$ cat src/rtl/sdm2_bitstream_gen.sv
// Second-order sigma-delta modulator: signed frame-rate samples in, 1-bit stream out
// at the full clk rate, plus the frame-rate divided clock for the decimator.
// Optional LSB dither on the first integrator: define SDM2_DITHER_LFSR_EN.
module sdm2_bitstream_gen #(
    parameter int unsigned IN_WIDTH          = 16,
    parameter int unsigned DECIMATION_FACTOR = 256,
    parameter int unsigned ACC_WIDTH         = IN_WIDTH + 4
) (
    input  logic                clk,
    input  logic                reset_n,
    input  logic                enable,
    input  logic [IN_WIDTH-1:0] sample_in,
    input  logic                sample_valid,
    output logic                sample_ready,
    output logic                bit_out,
    output logic                frame_clk,
    output logic                underflow,
    input  logic                clear_underflow
);

    localparam int unsigned CNT_W = $clog2(DECIMATION_FACTOR);
    localparam int unsigned SUM_W = ACC_WIDTH + 2;

    localparam logic [CNT_W-1:0] CNT_LAST = CNT_W'(DECIMATION_FACTOR - 1);

    // Full scale and the integrator clamp limits, all at intermediate-sum width.
    localparam logic signed [SUM_W-1:0] FS_S =
        {{(SUM_W - IN_WIDTH){1'b0}}, 1'b1, {(IN_WIDTH - 1){1'b0}}};
    localparam logic signed [SUM_W-1:0] SAT_MAX =
        {3'b000, {(ACC_WIDTH - 1){1'b1}}};
    localparam logic signed [SUM_W-1:0] SAT_MIN =
        {3'b111, {(ACC_WIDTH - 1){1'b0}}};

    // Clamp a wide sum back into the signed integrator range.
    function automatic logic signed [ACC_WIDTH-1:0] sat(input logic signed [SUM_W-1:0] s);
        if (s > SAT_MAX) begin
            return SAT_MAX[ACC_WIDTH-1:0];
        end else if (s < SAT_MIN) begin
            return SAT_MIN[ACC_WIDTH-1:0];
        end
        return s[ACC_WIDTH-1:0];
    endfunction

    logic [CNT_W-1:0]            cnt_q, cnt_d;
    logic                        frame_clk_q;
    logic                        bit_q;
    logic                        underflow_q, underflow_d;
    logic                        ready_q;
    logic                        next_valid_q, next_valid_d;
    logic [IN_WIDTH-1:0]         next_q, next_d;
    logic signed [IN_WIDTH-1:0]  hold_q, hold_d;
    logic signed [ACC_WIDTH-1:0] i1_q, i1_d;
    logic signed [ACC_WIDTH-1:0] i2_q, i2_d;

    logic                        boundary;
    logic                        accept;
    logic                        y;
    logic signed [SUM_W-1:0]     x_s, fb_s, i1_s, i2_s, sum1_s, sum2_s;

`ifdef SDM2_DITHER_LFSR_EN
    logic [15:0]             lfsr_q;
    logic                    lfsr_fb;
    logic signed [SUM_W-1:0] dith_s;

    // Fibonacci LFSR, taps 16,14,13,11, advancing with the modulator.
    always_ff @(posedge clk or negedge reset_n) begin
        if (!reset_n) begin
            lfsr_q <= 16'hACE1;
        end else if (enable) begin
            lfsr_q <= {lfsr_q[14:0], lfsr_fb};
        end
    end

    assign lfsr_fb = lfsr_q[15] ^ lfsr_q[13] ^ lfsr_q[12] ^ lfsr_q[10];
    assign dith_s  = lfsr_q[0] ? SUM_W'(1) : {SUM_W{1'b1}};
`endif

    // Frame counter, pending-slot handshake, hold register and sticky underflow.
    always_comb begin
        cnt_d        = cnt_q;
        next_d       = next_q;
        next_valid_d = next_valid_q;
        hold_d       = hold_q;
        underflow_d  = underflow_q;

        boundary = enable && (cnt_q == CNT_LAST);
        accept   = sample_valid && ready_q;

        if (enable) begin
            cnt_d = cnt_q + CNT_W'(1);
        end

        if (boundary) begin
            if (next_valid_q) begin
                hold_d       = next_q;
                next_valid_d = 1'b0;
            end else if (accept) begin
                // Empty slot at the boundary: the arriving sample goes straight to hold.
                hold_d = sample_in;
            end
        end else if (accept) begin
            next_d       = sample_in;
            next_valid_d = 1'b1;
        end

        if (clear_underflow) begin
            underflow_d = 1'b0;
        end
        if (boundary && !next_valid_q && !accept) begin
            underflow_d = 1'b1;
        end
    end

    // Two integrators with +/-FS feedback from the sign of the second one.
    always_comb begin
        y    = ~i2_q[ACC_WIDTH-1];
        fb_s = y ? FS_S : -FS_S;
        x_s  = {{(SUM_W - IN_WIDTH){hold_q[IN_WIDTH-1]}}, hold_q};
        i1_s = {{2{i1_q[ACC_WIDTH-1]}}, i1_q};
        i2_s = {{2{i2_q[ACC_WIDTH-1]}}, i2_q};
`ifdef SDM2_DITHER_LFSR_EN
        sum1_s = i1_s + x_s - fb_s + dith_s;
`else
        sum1_s = i1_s + x_s - fb_s;
`endif
        sum2_s = i2_s + i1_s - fb_s;
        i1_d   = sat(sum1_s);
        i2_d   = sat(sum2_s);
    end

    // State registers; enable gates the counter, modulator and hold register.
    always_ff @(posedge clk or negedge reset_n) begin
        if (!reset_n) begin
            cnt_q        <= '0;
            frame_clk_q  <= 1'b0;
            bit_q        <= 1'b0;
            underflow_q  <= 1'b0;
            ready_q      <= 1'b1;
            next_valid_q <= 1'b0;
            next_q       <= '0;
            hold_q       <= '0;
            i1_q         <= '0;
            i2_q         <= '0;
        end else begin
            next_q       <= next_d;
            next_valid_q <= next_valid_d;
            ready_q      <= ~next_valid_d;
            underflow_q  <= underflow_d;
            hold_q       <= hold_d;
            if (enable) begin
                cnt_q       <= cnt_d;
                frame_clk_q <= cnt_d[CNT_W-1];
                bit_q       <= y;
                i1_q        <= i1_d;
                i2_q        <= i2_d;
            end
        end
    end

    assign sample_ready = ready_q;
    assign bit_out      = bit_q;
    assign frame_clk    = frame_clk_q;
    assign underflow    = underflow_q;

endmodule
$ cat config.mk
export PLATFORM = ihp-sg13g2
export DESIGN_NAME = sdm2_bitstream_gen
export DESIGN_NICKNAME = d
export VERILOG_FILES = /design/src/rtl/sdm2_bitstream_gen.sv
export SDC_FILE = /design/constraint.sdc
export NUM_CORES = 1
export LEC_CHECK = 0
export ABC_CLOCK_PERIOD_IN_PS = 1900
export BUFFER_PORTS_ARGS = -buffer_cell sg13g2_buf_2
export CAP_MARGIN = 20
export CORE_ASPECT_RATIO = 1.2
export CORE_MARGIN = 30
export CORE_UTILIZATION = 45
export DETAILED_ROUTE_END_ITERATION = 6
export MAX_ROUTING_LAYER = Metal4
export SYNTH_ARGS = -nofsm -noshare
export SYNTH_HDL_FRONTEND = slang
export SYNTH_SLANG_ARGS = --single-unit
$ cat constraint.sdc
create_clock -name clk -period 1.9 [get_ports clk]
set_input_delay 0.57 -clock clk [delete_from_list [all_inputs] [get_ports clk]]
set_output_delay 0.57 -clock clk [all_outputs]
set_load 0.02 [all_outputs]
$ cat ihp-sg13g2_excerpts/config.mk
# Excerpt of ihp-sg13g2/config.mk
# A value set with ?= is a default, which the design's own settings replace.
export DONT_USE_CELLS += \
sg13g2_lgcp_1 \
sg13g2_sighold \
sg13g2_slgcp_1 \
sg13g2_dfrbp_2
export MIN_ROUTING_LAYER    ?= Metal2
export MAX_ROUTING_LAYER    ?= Metal5
$ cat ihp-sg13g2_excerpts/tech.lef
# Excerpt of ihp-sg13g2/lef/sg13g2_tech.lef
LAYER Metal1
  TYPE ROUTING ;
  DIRECTION HORIZONTAL ;
  PITCH 0.42 ;
  WIDTH 0.16 ;
END Metal1
LAYER Metal2
  TYPE ROUTING ;
  DIRECTION VERTICAL ;
  PITCH 0.48 ;
  WIDTH 0.20 ;
END Metal2
LAYER Metal3
  TYPE ROUTING ;
  DIRECTION HORIZONTAL ;
  PITCH 0.42 ;
  WIDTH 0.20 ;
END Metal3
LAYER Metal4
  TYPE ROUTING ;
  DIRECTION VERTICAL ;
  PITCH 0.48 ;
  WIDTH 0.20 ;
END Metal4
LAYER Metal5
  TYPE ROUTING ;
  DIRECTION HORIZONTAL ;
  PITCH 0.42 ;
  WIDTH 0.20 ;
END Metal5
# Excerpt of ihp-sg13g2/lef/sg13g2_stdcell.lef
SITE CoreSite
  CLASS CORE ;
  SIZE 0.48 BY 3.78 ;
END CoreSite
$ cat ihp-sg13g2_excerpts/setRC.tcl
# Excerpt of ihp-sg13g2/setRC.tcl
# kohm/um and pF/um, for estimates until the routed wires are extracted.
set_layer_rc -layer Metal2 -resistance 2.53519E-03 -capacitance 1.69121E-04
set_layer_rc -layer Metal3 -resistance 1.54329E-03 -capacitance 1.82832E-04
set_layer_rc -layer Metal4 -resistance 6.31424E-04 -capacitance 1.66454E-04
set_layer_rc -layer Metal5 -resistance 6.84051E-04 -capacitance 8.57431E-05
set_wire_rc -signal -resistance 2.07259E-03 -capacitance 1.73072E-04
set_wire_rc -clock -resistance 2.48603E-03 -capacitance 1.44812E-04
$ cat ihp-sg13g2_excerpts/cells.lib
/* Parts of the Liberty data used for synthesis and timing (excerpt, values as in the source). It
   holds, for a selection of cell families, the type with the most total area after synthesis of the
   first run. Some cells of the worst setup path after synthesis of the first run are included. Some
   of that path's arcs have their delay table, in full. Of an arc's conditions, only those that set
   its delay on the path are kept. The other tables are samples, cut to their first index points.
   Other cells, attributes and tables are omitted. */
/* ihp-sg13g2/lib/sg13g2_stdcell_typ_1p20V_25C.lib */
library (sg13g2_stdcell_typ_1p20V_25C) {
  delay_model : table_lookup;
  capacitive_load_unit (1,pf);
  leakage_power_unit : "1pW";
  time_unit : "1ns";
  voltage_unit : "1V";
  nom_temperature : 25;
  nom_voltage : 1.2;
  operating_conditions (sg13g2_stdcell_typ_1p20V_25C) {
    process : 1;
    temperature : 25;
    voltage : 1.2;
  }
  power_lut_template (POWER_7x7ds1) {
    variable_1 : input_transition_time;
    variable_2 : total_output_net_capacitance;
  }
  lu_table_template (TIMING_DELAY_7x7ds1) {
    variable_1 : input_net_transition;
    variable_2 : total_output_net_capacitance;
  }
  power_lut_template (passive_POWER_7x1ds1) {
    variable_1 : input_transition_time;
  }
  cell (sg13g2_a21oi_1) {
    area : 9.072;
    cell_leakage_power : 114.477;
    pin (Y) {
      direction : "output";
      function : "!((A1*A2)+B1)";
      max_capacitance : 0.3;
    }
    pin (A1) {
      direction : "input";
      capacitance : 0.00301392;
      rise_capacitance : 0.00298592;
      fall_capacitance : 0.00304192;
    }
    pin (A2) {
      direction : "input";
      capacitance : 0.00304949;
      rise_capacitance : 0.00309582;
      fall_capacitance : 0.00300316;
    }
    pin (B1) {
      direction : "input";
      capacitance : 0.00287829;
      rise_capacitance : 0.0029488;
      fall_capacitance : 0.00280779;
    }
  }
  cell (sg13g2_a221oi_1) {
    area : 14.5152;
    pin (Y) {
      direction : "output";
      function : "!((A1*A2)+(B1*B2)+C1)";
      max_capacitance : 0.3;
      timing () {
        related_pin : "B2";
        timing_sense : negative_unate;
        timing_type : combinational;
        when : "(A1 * !A2 * B1 * !C1)";
        cell_rise (TIMING_DELAY_7x7ds1) {
          index_1 ("0.0186, 0.0966, 0.174, 0.3294, 0.6408, 1.263, 2.5074");
          index_2 ("0.001, 0.0234, 0.039, 0.0648, 0.108, 0.18, 0.3");
          values ( \
            "0.107336, 0.3069, 0.444153, 0.670791, 1.05023, 1.68157, 2.73412", \
            "0.136267, 0.33759, 0.475176, 0.70241, 1.08132, 1.71433, 2.76564", \
            "0.157489, 0.364341, 0.502094, 0.729024, 1.10886, 1.74051, 2.79396", \
            "0.190059, 0.415989, 0.55627, 0.784059, 1.16386, 1.79589, 2.8489", \
            "0.23475, 0.5061, 0.657984, 0.894278, 1.27707, 1.90975, 2.9628", \
            "0.292029, 0.639331, 0.81966, 1.08393, 1.48967, 2.13348, 3.18669", \
            "0.375875, 0.83052, 1.06028, 1.38107, 1.84952, 2.54799, 3.6347" \
          );
        }
      }
    }
    pin (A1) {
      direction : "input";
      capacitance : 0.00296655;
      rise_capacitance : 0.00294125;
      fall_capacitance : 0.00299185;
    }
    pin (A2) {
      direction : "input";
      capacitance : 0.00300247;
      rise_capacitance : 0.00305076;
      fall_capacitance : 0.00295419;
    }
    pin (B1) {
      direction : "input";
      capacitance : 0.00292453;
      rise_capacitance : 0.00291621;
      fall_capacitance : 0.00293285;
    }
    pin (B2) {
      direction : "input";
      capacitance : 0.00302059;
      rise_capacitance : 0.00308525;
      fall_capacitance : 0.00295594;
    }
    pin (C1) {
      direction : "input";
      capacitance : 0.0028559;
      rise_capacitance : 0.00293337;
      fall_capacitance : 0.00277843;
    }
  }
  cell (sg13g2_dfrbpq_1) {
    area : 48.9888;
    cell_leakage_power : 510.516;
    pin (Q) {
      direction : "output";
      function : "IQ";
      max_capacitance : 0.3;
    }
    pin (CLK) {
      direction : "input";
      capacitance : 0.00276968;
      rise_capacitance : 0.00296935;
      fall_capacitance : 0.00253673;
      internal_power () {
        rise_power (passive_POWER_7x1ds1) {
          index_1 ("0.0186, 0.0966, 0.174");
          values ( \
            "0.0110468, 0.0106605, 0.0106869" \
          );
        }
      }
    }
    pin (D) {
      direction : "input";
      capacitance : 0.00141962;
      rise_capacitance : 0.00140953;
      fall_capacitance : 0.00142972;
    }
    pin (RESET_B) {
      direction : "input";
      capacitance : 0.00508666;
      rise_capacitance : 0.00509659;
      fall_capacitance : 0.00507838;
    }
    ff (IQ,IQN) {
      clear : "RESET_B'";
      clocked_on : "CLK";
      next_state : "D";
    }
  }
  cell (sg13g2_o21ai_1) {
    area : 9.072;
    cell_leakage_power : 126.64;
    pin (Y) {
      direction : "output";
      function : "!((A1+A2)*B1)";
      max_capacitance : 0.3;
      internal_power () {
        related_pin : "B1";
        rise_power (POWER_7x7ds1) {
          index_1 ("0.0186, 0.0966, 0.174");
          index_2 ("0.001, 0.0234");
          values ( \
            "0.00172614, 0.00224959", \
            "0.00156982, 0.00200902", \
            "0.00172095, 0.00186158" \
          );
        }
      }
    }
    pin (A1) {
      direction : "input";
      capacitance : 0.00337155;
      rise_capacitance : 0.00346418;
      fall_capacitance : 0.00327892;
    }
    pin (A2) {
      direction : "input";
      capacitance : 0.0033406;
      rise_capacitance : 0.00352754;
      fall_capacitance : 0.00315366;
    }
    pin (B1) {
      direction : "input";
      capacitance : 0.00320963;
      rise_capacitance : 0.00329962;
      fall_capacitance : 0.00311964;
    }
  }
  cell (sg13g2_or2_2) {
    area : 10.8864;
    pin (X) {
      direction : "output";
      function : "(A+B)";
      max_capacitance : 0.6;
      timing () {
        related_pin : "B";
        timing_sense : positive_unate;
        timing_type : combinational;
        cell_fall (TIMING_DELAY_7x7ds1) {
          index_1 ("0.0186, 0.0966, 0.174, 0.3294, 0.6408, 1.263, 2.5074");
          index_2 ("0.001, 0.0468, 0.078, 0.1296, 0.216, 0.36, 0.6");
          values ( \
            "0.114227, 0.192783, 0.230313, 0.28951, 0.386192, 0.54599, 0.811806", \
            "0.148559, 0.22736, 0.2652, 0.324328, 0.421035, 0.580968, 0.846809", \
            "0.176515, 0.256731, 0.294816, 0.354135, 0.450781, 0.610824, 0.877017", \
            "0.219867, 0.303475, 0.341551, 0.401037, 0.49833, 0.658425, 0.924494", \
            "0.281916, 0.373075, 0.412187, 0.471538, 0.568074, 0.727133, 0.992667", \
            "0.362226, 0.467193, 0.507956, 0.569765, 0.664745, 0.82299, 1.08894", \
            "0.469712, 0.595083, 0.641605, 0.70499, 0.803048, 0.961606, 1.22599" \
          );
        }
      }
    }
    pin (A) {
      direction : "input";
      capacitance : 0.00245609;
      rise_capacitance : 0.00244437;
      fall_capacitance : 0.00246782;
    }
    pin (B) {
      direction : "input";
      capacitance : 0.00228363;
      rise_capacitance : 0.00233603;
      fall_capacitance : 0.00223122;
    }
  }
  cell (sg13g2_xnor2_1) {
    area : 14.5152;
    cell_leakage_power : 194.767;
    pin (Y) {
      direction : "output";
      function : "!(A^B)";
      max_capacitance : 0.3;
    }
    pin (A) {
      direction : "input";
      capacitance : 0.00562179;
      rise_capacitance : 0.00565498;
      fall_capacitance : 0.0055886;
    }
    pin (B) {
      direction : "input";
      capacitance : 0.00508831;
      rise_capacitance : 0.00510961;
      fall_capacitance : 0.00506701;
    }
  }
}
# The excerpt's cells in the synthesized netlist of the first run
[synth_cells_by_type]
columns = ["cell", "count", "area_um2"]
rows = [
  ["dfrbpq_1", 84, 4115.1],
  ["o21ai_1", 112, 1016.1],
  ["a21oi_1", 83, 753.0],
  ["xnor2_1", 51, 740.3],
  ["a221oi_1", 13, 188.7],
  ["or2_2", 5, 54.4],
  ["other types (35)", 558, 5578.4],
  ["total", 906, 12445.9],
]

# Cell delays on the worst setup path before layout of the first run
# OpenSTA, ideal clock, no wires.
[synth_path_start]
kind = "register to register"
launch_clock_arrival_ns = 0.0000
[synth_arcs]
columns = ["cell", "pins", "edges", "input_transition_ns", "load_cap_pF", "cell_delay_ns", "out_arrival_ns"]
rows = [
  ["dfrbpq_1", "CLK -> Q", "rise -> fall", 0.0000, 0.0168, 0.1839, 0.1839],
  ["buf_16", "A -> X", "fall -> fall", 0.0597, 0.0212, 0.0863, 0.2701],
  ["or2_2", "B -> X", "fall -> fall", 0.0214, 0.0022, 0.1176, 0.3877],
  ["buf_1", "A -> X", "fall -> fall", 0.0321, 0.0144, 0.0915, 0.4792],
  ["a21oi_1", "A1 -> Y", "fall -> rise", 0.0537, 0.0031, 0.0712, 0.5504],
  ["nand4_1", "B -> Y", "rise -> fall", 0.0545, 0.0089, 0.1466, 0.6970],
  ["a221oi_1", "A1 -> Y", "fall -> rise", 0.1352, 0.0025, 0.1587, 0.8557],
  ["or4_2", "C -> X", "rise -> rise", 0.1027, 0.0039, 0.1227, 0.9784],
  ["buf_4", "A -> X", "rise -> rise", 0.0277, 0.0174, 0.0892, 1.0676],
  ["a21oi_2", "A1 -> Y", "rise -> fall", 0.0351, 0.0063, 0.0536, 1.1212],
  ["o21ai_1", "A1 -> Y", "fall -> rise", 0.0614, 0.0039, 0.1028, 1.2239],
  ["buf_4", "A -> X", "rise -> rise", 0.0778, 0.0184, 0.1169, 1.3409],
  ["nor4_1", "C -> Y", "rise -> fall", 0.0379, 0.0026, 0.0405, 1.3814],
  ["or4_1", "A -> X", "fall -> fall", 0.0495, 0.0110, 0.2353, 1.6167],
  ["or2_2", "A -> X", "fall -> fall", 0.0674, 0.0030, 0.1431, 1.7598],
  ["a221oi_1", "B2 -> Y", "fall -> rise", 0.0344, 0.0033, 0.1337, 1.8936],
  ["o21ai_1", "B1 -> Y", "rise -> fall", 0.1115, 0.0014, 0.0557, 1.9493],
]
[synth_capture]
t_arrival_ns = 1.9493
t_required_ns = 1.7755
path_slack_ns = -0.1738

==> summary.md, run 1 <==
| Metric | Value |
|---|---|
| Status | finished, violations left |
| Failing checks | fanout limit, setup timing |
| Placed Instances | 1100 |
| Top delay family on crit path | simple AND/OR/NAND/NOR gates |
| Final hold vios | 0 |
| Die Wd | 212 µm |
| Post-route setup slack | -0.268 ns |
| Worst hold path type | flop to flop |
| Yosys top cell by area | dfrbpq_1 |
| Vias in the first global route | 6609 |
| Worst skew pair latency | 0.30 ns |
| WL final | between 20000 and 25000 µm |
| Layout area overhead | 23.0% |
| RD Place Congestion | 0.600 |
| Skew final | about 0.0057 ns |
| Clk root buf | buf_8 |
| RSZ-0062 raised after global routing | yes |
| DRT iter0 DRCs | 335 |
| Final setup violation count | 39 |
| Gr usage total | 8.61% |
| Syn nets | 927 |
| FF-to-FF Start | i1_q[7] |
| Die Y | 242 µm |
| Yosys warns | 1 |
| Worst path slowest cell | or4_1 |
| Worst rel slew slack | around 86% |
| Hold Path Stages | 1 |
| Largest net degree at the start of global routing | 17 |
| Synthesized instance count | 906 |
| Core footprint | about 27000 µm² |
| Buffers on Ports | 24 |
| Non-filler cells in the finished layout | around 1100 |
| Post-synthesis cell type count | 41 |
| Rows | 48 |
| Top-count cell post-synth | o21ai_1 |
| Cell area after placement | ~14000 µm² |
| Dominant cells by area after synthesis | dfrbpq_1 (33%), o21ai_1 (8.2%), a21oi_1 (6.1%) |
| Max-fanout violation count | 1 |
| DP HPWL | 18500 µm |
| Via count | about 6900 |
| Slew Limit Fails | 0 |
| Worst-Margin Slew | 0.342 ns |
| Top-area cell type share of the netlist area | 33.1% |
| CTS Hold Buffers Added | 0 |
| Critical path capture point type | flop |
| Total iterations of the first detailed-routing run | 5 |
| Startpoint Class | flop |
| Nets | 1160 |
| Worst reg-to-reg setup slack | -0.27 ns |
| GR Overflow Total | 0 |
| R2R depth | 14 |
| Starting Density | 45.4% |
| Area of the mapped netlist | 12400 µm² |
| Post-synth top cells | o21ai_1 (112), dfrbpq_1 (84), a21oi_1 (83), nand2_1 (83), nor2_1 (81) |
| ANT cells | 0 |
| Post-DRT Antenna Nets | 0 |
| Inserted Clock Buffers | 17 |
| Kind of critical path | flop to flop |
| Ys flop type | dfrbpq_1 |
| Final Critical Period | approximately 2.2 ns |
| Max-cap violation count | 0 |
| R2r endpoint | i2_q[18] |
| CP peak stage delay | 0.25 ns |
| CP required | between 2 and 2.5 ns |
| Max FO, Critical Path | 4 |
| CTS tree | done |
| IO Count | 25 |
| Initial antenna violation count | 0 |
| CTS clk-pin slew, worst paths | 0.03 ns |
| Vias per inst | 5.98 |
| CP Cell Sequence | buf_8, or2_2, a21oi_2, nand4_1, a221oi_1, or4_2, a21oi_2, o21ai_1, buf_2, nor3_2, or4_1, or2_2, a221oi_1, o21ai_1 |
| Hold Crit Start | cnt_q[2] |
| Fmax | 461 MHz |
| DRC | 0 |
| Tap cells | 0 |
| Seq/Total Area, Yosys | 33.1% |
| Final core occ | 55.8% |
| Share of cells above drive strength 1 | between 10% and 20% |
| First-pass GRT wire length | 38800 µm |
| Hold Path Sink | cnt_q[2] |
| Critical path arrival | 2.34 ns |
| Filler Cell Count | 1586 |
| WP buf/inv | 2 |
| CTS H-Tree Depth | 4 |
| Clk sinks | 84 |
| Synth Register Bits | 84 |
| Die ar. | between 50000 and 60000 µm² |
| Final instance area | 15300 µm² |
| Avg Cell Area, Syn | roughly 14 µm² |
| Final period util | 114% |
| Longest Clk Path Bufs | 2 |
| Avg WL per Cell | ~21 µm |
## cell type report
class,count,area [µm²],share of cell area [%]
Multi-Input combinational cell,693,7350,48.0
Sequential cell,84,4130,27.0
Timing Repair Buffer,298,2760,18.0
Clock inverter,12,65.3,0.427
Inverter,45,250,1.64
Clock buffer,17,749,4.89
## per-stage QoR
stage | hold WS [ns] | setup WS (ns) | TNS (ns)
5_1_grt | 0.295 | -0.407 | -9.52
6_report | 0.281 | -0.268 | -3.06
3_5_place_dp | 0.277 | -0.313 | -4.38
2_1_floorplan | 0.260 | -0.101 | -0.200
3_3_place_gp | 0.270 | -0.215 | -3.05
4_1_cts | 0.287 | -0.207 | -2.26
## cells by family (layout without fill, tap and decap cells)
kind of cell           after synthesis  count (layout)  synth area share [%]
AND/OR/NAND/NOR                    341             341                  24.4
AO/OA/AOI/OAI                      248             248                  19.5
buffers and inverters              129             372                  10.2
flip-flops                          84              84                  33.1
XOR/XNOR                            78              78                  9.10
multiplexers                        26              26                  3.80
## layout by cell type (no fill, tap or decap), drive strengths merged, types with 27 or more instances in the layout
master / n
xor2: 27
nand2: 84
buf: 315
dfrbpq: 84
nor2: 82
xnor2: 51
o21ai: 112
a21oi: 86
nor3: 30
inv: 57
## worst max-delay path by stage
stage	from	end	slack [ns]	depth (start not counted)
after global placement	i1_q[7]	i2_q[18]	-0.21	13
after detailed placement	i1_q[7]	i2_q[18]	-0.31	13
after CTS	i1_q[9]	i2_q[18]	-0.21	13
after global routing	i1_q[7]	i2_q[18]	-0.41	14
after floorplan	i2_q[7]	i2_q[18]	-0.10	16
final	i1_q[7]	i2_q[18]	-0.27	14
## registers in the layout, summed over array words and instances (netlist names)
| signal | cells |
|---|---|
| sample_ready | 1 |
| hold_q | 16 |
| cnt_q | 8 |
| bit_out | 1 |
| i1_q | 20 |
| underflow | 1 |
| i2_q | 20 |
| next_q | 16 |
| next_valid_q | 1 |
## routing by layer
| layer | vias to the layer above | GRT usage [%] | wire, µm |
|---|---|---|---|
| Metal5 | - | - | 0 |
| Metal4 | 0 | 0.240 | 1250 |
| Metal2 | 2998 | 16.6 | 13100 |
| Metal1 | 3651 | - | - |
| Metal3 | 220 | 8.87 | 9710 |
## repair_timing
action | in CTS | in global routing
gates resized for setup | 63 | 31
setup buffers | 17 | 7
setup endpoints to repair | 38 | 39
pin swaps | 41 | 50
cloned | 0 | 0
Power of run 1 is left out: the tool's default activity adds up to more than one toggle a clock period on the data nets, which glitch-free logic cannot reach.
==> inputs of run 2 (changes only) <==
--- a/config.mk
+++ b/config.mk
@@ -8,11 +8,12 @@
 export ABC_CLOCK_PERIOD_IN_PS = 1900
 export BUFFER_PORTS_ARGS = -buffer_cell sg13g2_buf_2
 export CAP_MARGIN = 20
-export CORE_ASPECT_RATIO = 1.2
+export CORE_ASPECT_RATIO = 0.9
 export CORE_MARGIN = 30
 export CORE_UTILIZATION = 45
 export DETAILED_ROUTE_END_ITERATION = 6
 export MAX_ROUTING_LAYER = Metal4
+export SETUP_SLACK_MARGIN = 0.2
 export SYNTH_ARGS = -nofsm -noshare
 export SYNTH_HDL_FRONTEND = slang
 export SYNTH_SLANG_ARGS = --single-unit
==> run 2 against run 1 <==
- the flow still finishes with violations (fanout limit, setup timing)
- critical path depth increased by 14
- register-to-register slack got worse by 0.23 ns
- hold slack improved by 0.00092 ns
- routed wire length increased by 5.8%
- count of clock-buffer cells in the layout unchanged
- worst setup slack got worse by 0.23 ns
- via count increased by 3.8%
- core utilization increased by 1.5 points
==> summary.md, run 2 (synthesis results as in run 1) <==
| Metric | Value |
|---|---|
| Status | finished, violations left (unchanged) |
| Failing checks | fanout limit, setup timing (unchanged) |
| Kind of critical path | flop to flop (unchanged) |
| Die Y | 218 µm (was 242 µm) |
| WL final | 25500 µm (was 24100 µm) |
| Max-cap violation count | 0 (unchanged) |
| Die Wd | 235 µm (was 212 µm) |
| Highest-count cells in the layout ignoring fill and taps | buf_1 (244), o21ai_1 (112), nand2_1 (80), dfrbpq_1 (78), a21oi_1 (76) (was buf_1 (209), o21ai_1 (112), nor2_1 (77), nand2_1 (77), dfrbpq_1 (74)) |
| R2r endpoint | i2_q[7] (was i2_q[18]) |
| Final hold vios | 0 (unchanged) |
| Post-route setup slack | -0.501 ns (was -0.268 ns) |
| Worst-Margin Slew | 0.280 ns (was 0.342 ns) |
| Via count | 7133 (was 6869) |
| Initial antenna violation count | 0 (unchanged) |
| Worst rel slew slack | 88.8% (was 86.4%) |
| DRC | 0 (unchanged) |
| Clk root buf | buf_8 (unchanged) |
| GR Overflow Total | 0 (unchanged) |
| Final setup violation count | 39 (unchanged) |
| Critical path arrival | 2.58 ns (was 2.34 ns) |
| Hold Path Sink | cnt_q[1] (was cnt_q[2]) |
| Final period util | 126% (was 114%) |
| Starting Density | 46.0% (was 45.4%) |
| Worst reg-to-reg setup slack | -0.50 ns (was -0.27 ns) |
| Fmax | 416 MHz (was 461 MHz) |
| Filler Cell Count | 1518 (was 1586) |
| Layout area overhead | 24.6% (was 23.0%) |
| Largest registers | i1_q (20), i2_q (20) (unchanged) |
| Avg WL per Cell | 21.4 µm (was 20.9 µm) |
| DRT iter0 DRCs | 428 (was 335) |
| Buffers on Ports | 24 (unchanged) |
| DP HPWL | 19100 µm (was 18500 µm) |
| Tap cells | 0 (unchanged) |
| FF-to-FF Start | i1_q[7] (unchanged) |
| CP peak stage delay | 0.21 ns (was 0.25 ns) |
| Die ar. | 51200 µm² (was 51300 µm²) |
| ANT cells | 0 (unchanged) |
| Largest net degree at the start of global routing | 17 (unchanged) |
| Longest Clk Path Bufs | 2 (unchanged) |
| Core footprint | 27100 µm² (was 27400 µm²) |
| Hold Path Stages | 1 (unchanged) |
| Skew final | 0.0196 ns (was 0.00575 ns) |
| CP most frequent cell | buf_2 |
| Share of cells above drive strength 1 | 15.2% (was 16.3%) |
| Total negative slack | -6.60 ns (was -3.06 ns) |
| Critical path capture point type | flop (unchanged) |
| IO Count | 25 (unchanged) |
| R2R depth | 28 (was 14) |
| Top delay family on crit path | buffers and inverters (was simple AND/OR/NAND/NOR gates) |
| Inserted Clock Buffers | 17 (unchanged) |
| Gr usage total | 8.97% (was 8.61%) |
| Worst hold path type | flop to flop (unchanged) |
| WP buf/inv | 24 (was 2) |
| First-pass GRT wire length | 40600 µm (was 38800 µm) |
| Wire length on Metal3 | 11600 µm (was 9710 µm) |
| Total iterations of the first detailed-routing run | 5 (unchanged) |
| Max FO, Critical Path | 3 (was 4) |
| Slew Limit Fails | 0 (unchanged) |
| Rows | 41 (was 48) |
| RD Place Congestion | 0.616 (was 0.600) |
| Sum of routed wire segments on Metal2 | 12800 µm (was 13100 µm) |
| Hold Crit Start | cnt_q[1] (was cnt_q[2]) |
| Max-fanout violation count | 1 (unchanged) |
| Startpoint Class | flop (unchanged) |
| Post-DRT Antenna Nets | 0 (unchanged) |
| CTS tree | done (unchanged) |
| Commonest non-fill, non-tap cell in the layout | buf_1 (unchanged) |
| RSZ-0062 raised after global routing | yes (unchanged) |
| Clk sinks | 84 (unchanged) |
| Vias in the first global route | 6939 (was 6609) |
| Worst path slowest cell | dfrbpq_2 (was or4_1) |
| CTS clk-pin slew, worst paths | 0.03 ns (about the same) |
| Nets | 1202 (was 1160) |
| Vias per inst | 5.99 (was 5.98) |
| CP required | 2.07 ns (about the same) |
| DR WL Metal4 | 1100 µm (was 1250 µm) |
| CTS H-Tree Depth | 4 (unchanged) |
| Final Critical Period | 2.40 ns (was 2.17 ns) |
| Worst skew pair latency | 0.31 ns (was 0.30 ns) |
run 2: layer usage:
| layer | vias up | global-route usage [%] | share of wire [%] |
|---|---|---|---|
| Metal5 | - | - | 0 |
| Metal4 | 0 | 0.0336 | 4.3 |
| Metal3 | 214 | 11.2 | 45 |
| Metal2 | 3190 | 15.2 | 50 |
| Metal1 | 3729 | - | - |
run 2: worst max-delay path by stage:
stage,startpoint,end,cells past startpoint
floorplan,i2_q[7],i2_q[18],16
global placement,i1_q[4],i2_q[18],14
detailed placement,i1_q[4],i2_q[18],14
CTS,i1_q[7],i2_q[18],14
global route,i1_q[7],i2_q[7],28
finish,i1_q[7],i2_q[7],28
run 2: worst reg2reg max path: cells and delay by family, from the launching register on:
| family | cells | stage delay [ns] |
|---|---|---|
| DFF | 1 | 0.21 |
| AOI/OAI and AO/OA | 1 | 0.12 |
| xor gates and xnor gates | 1 | 0.12 |
| muxes | 1 | 0.13 |
| buffers and inverters | 24 | 1.67 |
| and+or+nand+nor | 1 | 0.05 |
run 2: stage by stage:
step	cell area, µm²	instances	setup WS (ns)	util (%)	hold slack, ns
after floorplan	12500	906	-0.101	-	0.260
after global placement	13900	1111	-0.259	51.2	0.270
after detailed placement	13900	1111	-0.341	51.2	0.276
after CTS	15200	1184	-0.237	56.2	0.284
after global routing	15500	1191	-0.622	57.3	0.296
final	15500	1191	-0.501	57.3	0.282
run 2: layout make-up:
type	count	area (µm²)	area share, %
clock inverters	12	65.3	0.421
inverters	45	256	1.65
clock buffers	17	749	4.83
repair buffers	340	3010	19.4
flip-flops and latches	84	4130	26.6
multi-input cells	693	7300	47.1
run 2: timing repair:
action,4_1_cts,5_1_grt
pin swaps,36,45
hold buffers,0,0
gates resized for setup,32,44
setup endpoints to repair,40,40
setup buffers,44,7
hold endpoints to repair,0,0
Power of run 2 is left out for the same reason.
==> inputs of run 3 (changes only) <==
--- a/config.mk
+++ b/config.mk
@@ -13,6 +13,7 @@
 export CORE_UTILIZATION = 45
 export DETAILED_ROUTE_END_ITERATION = 6
 export MAX_ROUTING_LAYER = Metal4
+export RECOVER_POWER = 100
 export SETUP_SLACK_MARGIN = 0.2
 export SYNTH_ARGS = -nofsm -noshare
 export SYNTH_HDL_FRONTEND = slang
==> run 3 against run 2 <==
- cell area is 0.25% lower
- critical endpoint unchanged
- largest cell class unchanged
- via count is 0.32% higher
- cell count stayed put
- the run still ends with fanout limit, setup timing unresolved
- highest routed layer unchanged
==> summary.md, run 3 (synthesis results as in run 1) <==
| Metric | Value |
|---|---|
| Worst-Margin Slew | 0.282 ns (was 0.280 ns) |
| Die ar. | 51200 µm² (unchanged) |
| Kind of critical path | flop to flop (unchanged) |
| Post-DRT Antenna Nets | 0 (unchanged) |
| Total iterations of the first detailed-routing run | 5 (unchanged) |
| Final hold vios | 0 (unchanged) |
| Wire length on Metal3 | 11600 µm (about the same) |
| Share of cells above drive strength 1 | 14.2% (was 15.2%) |
| Via count | 7156 (was 7133) |
| Non-filler cells in the finished layout | 1191 (unchanged) |
| R2r endpoint | i2_q[7] (unchanged) |
| Slew Limit Fails | 0 (unchanged) |
| Skew final | 0.0194 ns (was 0.0196 ns) |
| Total negative slack | -6.82 ns (was -6.60 ns) |
| Starting Density | 46.0% (unchanged) |
| Vias per inst | 6.01 (was 5.99) |
| Max-fanout violation count | 1 (unchanged) |
| Rows | 41 (unchanged) |
| DRT iter0 DRCs | 417 (was 428) |
| CTS H-Tree Depth | 4 (unchanged) |
| Initial antenna violation count | 0 (unchanged) |
| CP most frequent cell | buf_2 (unchanged) |
| Placed Instances | 1111 (unchanged) |
| Post-route setup slack | -0.500 ns (was -0.501 ns) |
| Gr usage total | 8.97% (unchanged) |
| Worst path slowest cell | dfrbpq_2 (unchanged) |
| Final period util | 126% (about the same) |
| CTS clk-pin slew, worst paths | 0.03 ns (about the same) |
| Commonest non-fill, non-tap cell in the layout | buf_1 (unchanged) |
| Worst reg-to-reg setup slack | -0.50 ns (about the same) |
| IO Count | 25 (unchanged) |
| Highest-count cells in the layout ignoring fill and taps | buf_1 (255), o21ai_1 (112), nand2_1 (80), dfrbpq_1 (78) (was buf_1 (244), o21ai_1 (112), nand2_1 (80), dfrbpq_1 (78), a21oi_1 (76)) |
| Final setup violation count | 39 (unchanged) |
| GR Overflow Total | 0 (unchanged) |
| Hold Crit Start | cnt_q[1] (unchanged) |
| DP HPWL | 19100 µm (unchanged) |
| Final instance area | 15500 µm² (about the same) |
| Max FO, Critical Path | 3 (unchanged) |
| R2R depth | 28 (unchanged) |
| First-pass GRT wire length | 40600 µm (unchanged) |
| Startpoint Class | flop (unchanged) |
| CP peak stage delay | 0.21 ns (about the same) |
| Buffers on Ports | 24 (unchanged) |
| ANT cells | 0 (unchanged) |
| Status | finished, violations left (unchanged) |
| Fmax | 417 MHz (was 416 MHz) |
| Worst rel slew slack | 88.7% (was 88.8%) |
| Tap cells | 0 (unchanged) |
| FF-to-FF Start | i1_q[7] (unchanged) |
| Largest net degree at the start of global routing | 17 (unchanged) |
| CP required | 2.07 ns (about the same) |
| RSZ-0062 raised after global routing | yes (unchanged) |
| CTS tree | done (unchanged) |
| Nets | 1202 (unchanged) |
| Hold Path Stages | 1 (unchanged) |
| Filler Cell Count | 1522 (was 1518) |
| WL final | 25500 µm (about the same) |
| Longest Clk Path Bufs | 2 (unchanged) |
| Sum of routed wire segments on Metal2 | 12800 µm (about the same) |
| Worst skew pair latency | 0.31 ns (about the same) |
| Cell area after placement | 13900 µm² (unchanged) |
| Failing checks | fanout limit, setup timing (unchanged) |
| Clk sinks | 84 (unchanged) |
| Inserted Clock Buffers | 17 (unchanged) |
| Critical path capture point type | flop (unchanged) |
| DR WL Metal4 | 1140 µm (was 1100 µm) |
| Vias in the first global route | 6939 (unchanged) |
| Largest registers | i1_q (20), i2_q (20) (unchanged) |
| Layout area overhead | 24.3% (was 24.6%) |
| Die Y | 218 µm (unchanged) |
| Die Wd | 235 µm (unchanged) |
| Clk root buf | buf_8 (unchanged) |
| DRC | 0 (unchanged) |
| Avg WL per Cell | 21.4 µm (about the same) |
| Core footprint | 27100 µm² (unchanged) |
| Final hold slack | 0.282 ns (about the same) |
| RD Place Congestion | 0.616 (unchanged) |
| Worst hold path type | flop to flop (unchanged) |
| Max-cap violation count | 0 (unchanged) |
| Critical path arrival | 2.58 ns (about the same) |
| Hold Path Sink | cnt_q[1] (unchanged) |
| Final Critical Period | 2.40 ns (about the same) |
-- run 3: worst max-delay path by stage --
stage / start / end / cells after the start
final: i1_q[7] / i2_q[7] / 28
after floorplan: i2_q[7] / i2_q[18] / 16
after global placement: i1_q[4] / i2_q[18] / 14
after detailed placement: i1_q[4] / i2_q[18] / 14
after CTS: i1_q[7] / i2_q[18] / 14
after global routing: i1_q[7] / i2_q[7] / 28
-- run 3: repair_timing --
| action | 4_1_cts | 5_1_grt |
|---|---|---|
| hold buffers | 0 | 0 |
| pin swaps | 36 | 45 |
| setup buffers | 44 | 7 |
| setup endpoints to repair | 40 | 40 |
| resized for setup | 32 | 44 |
-- run 3: worst max-delay path, delay by kind of cell (launching register included) --
kind                      cells  cell delay [ns]
AOI/OAI and AO/OA             1             0.12
xor gates and xnor gates      1             0.12
buffers and inverters        24             1.66
DFF                           1             0.21
muxes                         1             0.13
and+or+nand+nor               1             0.05
-- run 3: through the flow --
stage          worst slack [ns]  util, %
6_report                 -0.500     57.2
5_1_grt                  -0.622     57.2
4_1_cts                  -0.237     56.2
3_5_place_dp             -0.341     51.2
3_3_place_gp             -0.259     51.2
2_1_floorplan            -0.101        -
-- run 3: routing by layer --
metal / global-route usage, % / up-vias / part of all wire (%)
Metal1: - / 3732 / -
Metal2: 15.2 / 3194 / 50
Metal3: 11.2 / 230 / 45
Metal4: 0.0336 / 0 / 4.5
Metal5: - / - / 0
-- run 3: final cells by class --
cell class                      instances  area (µm²)  share of cell area [%]
Clock inverter                         12        65.3                   0.422
Inverter                               45         256                    1.65
Sequential cell                        84        4130                    26.7
Timing Repair Buffer                  340        2980                    19.2
Multi-Input combinational cell        693        7300                    47.2
Clock buffer                           17         749                    4.84
Power of run 3 is left out for the same reason.
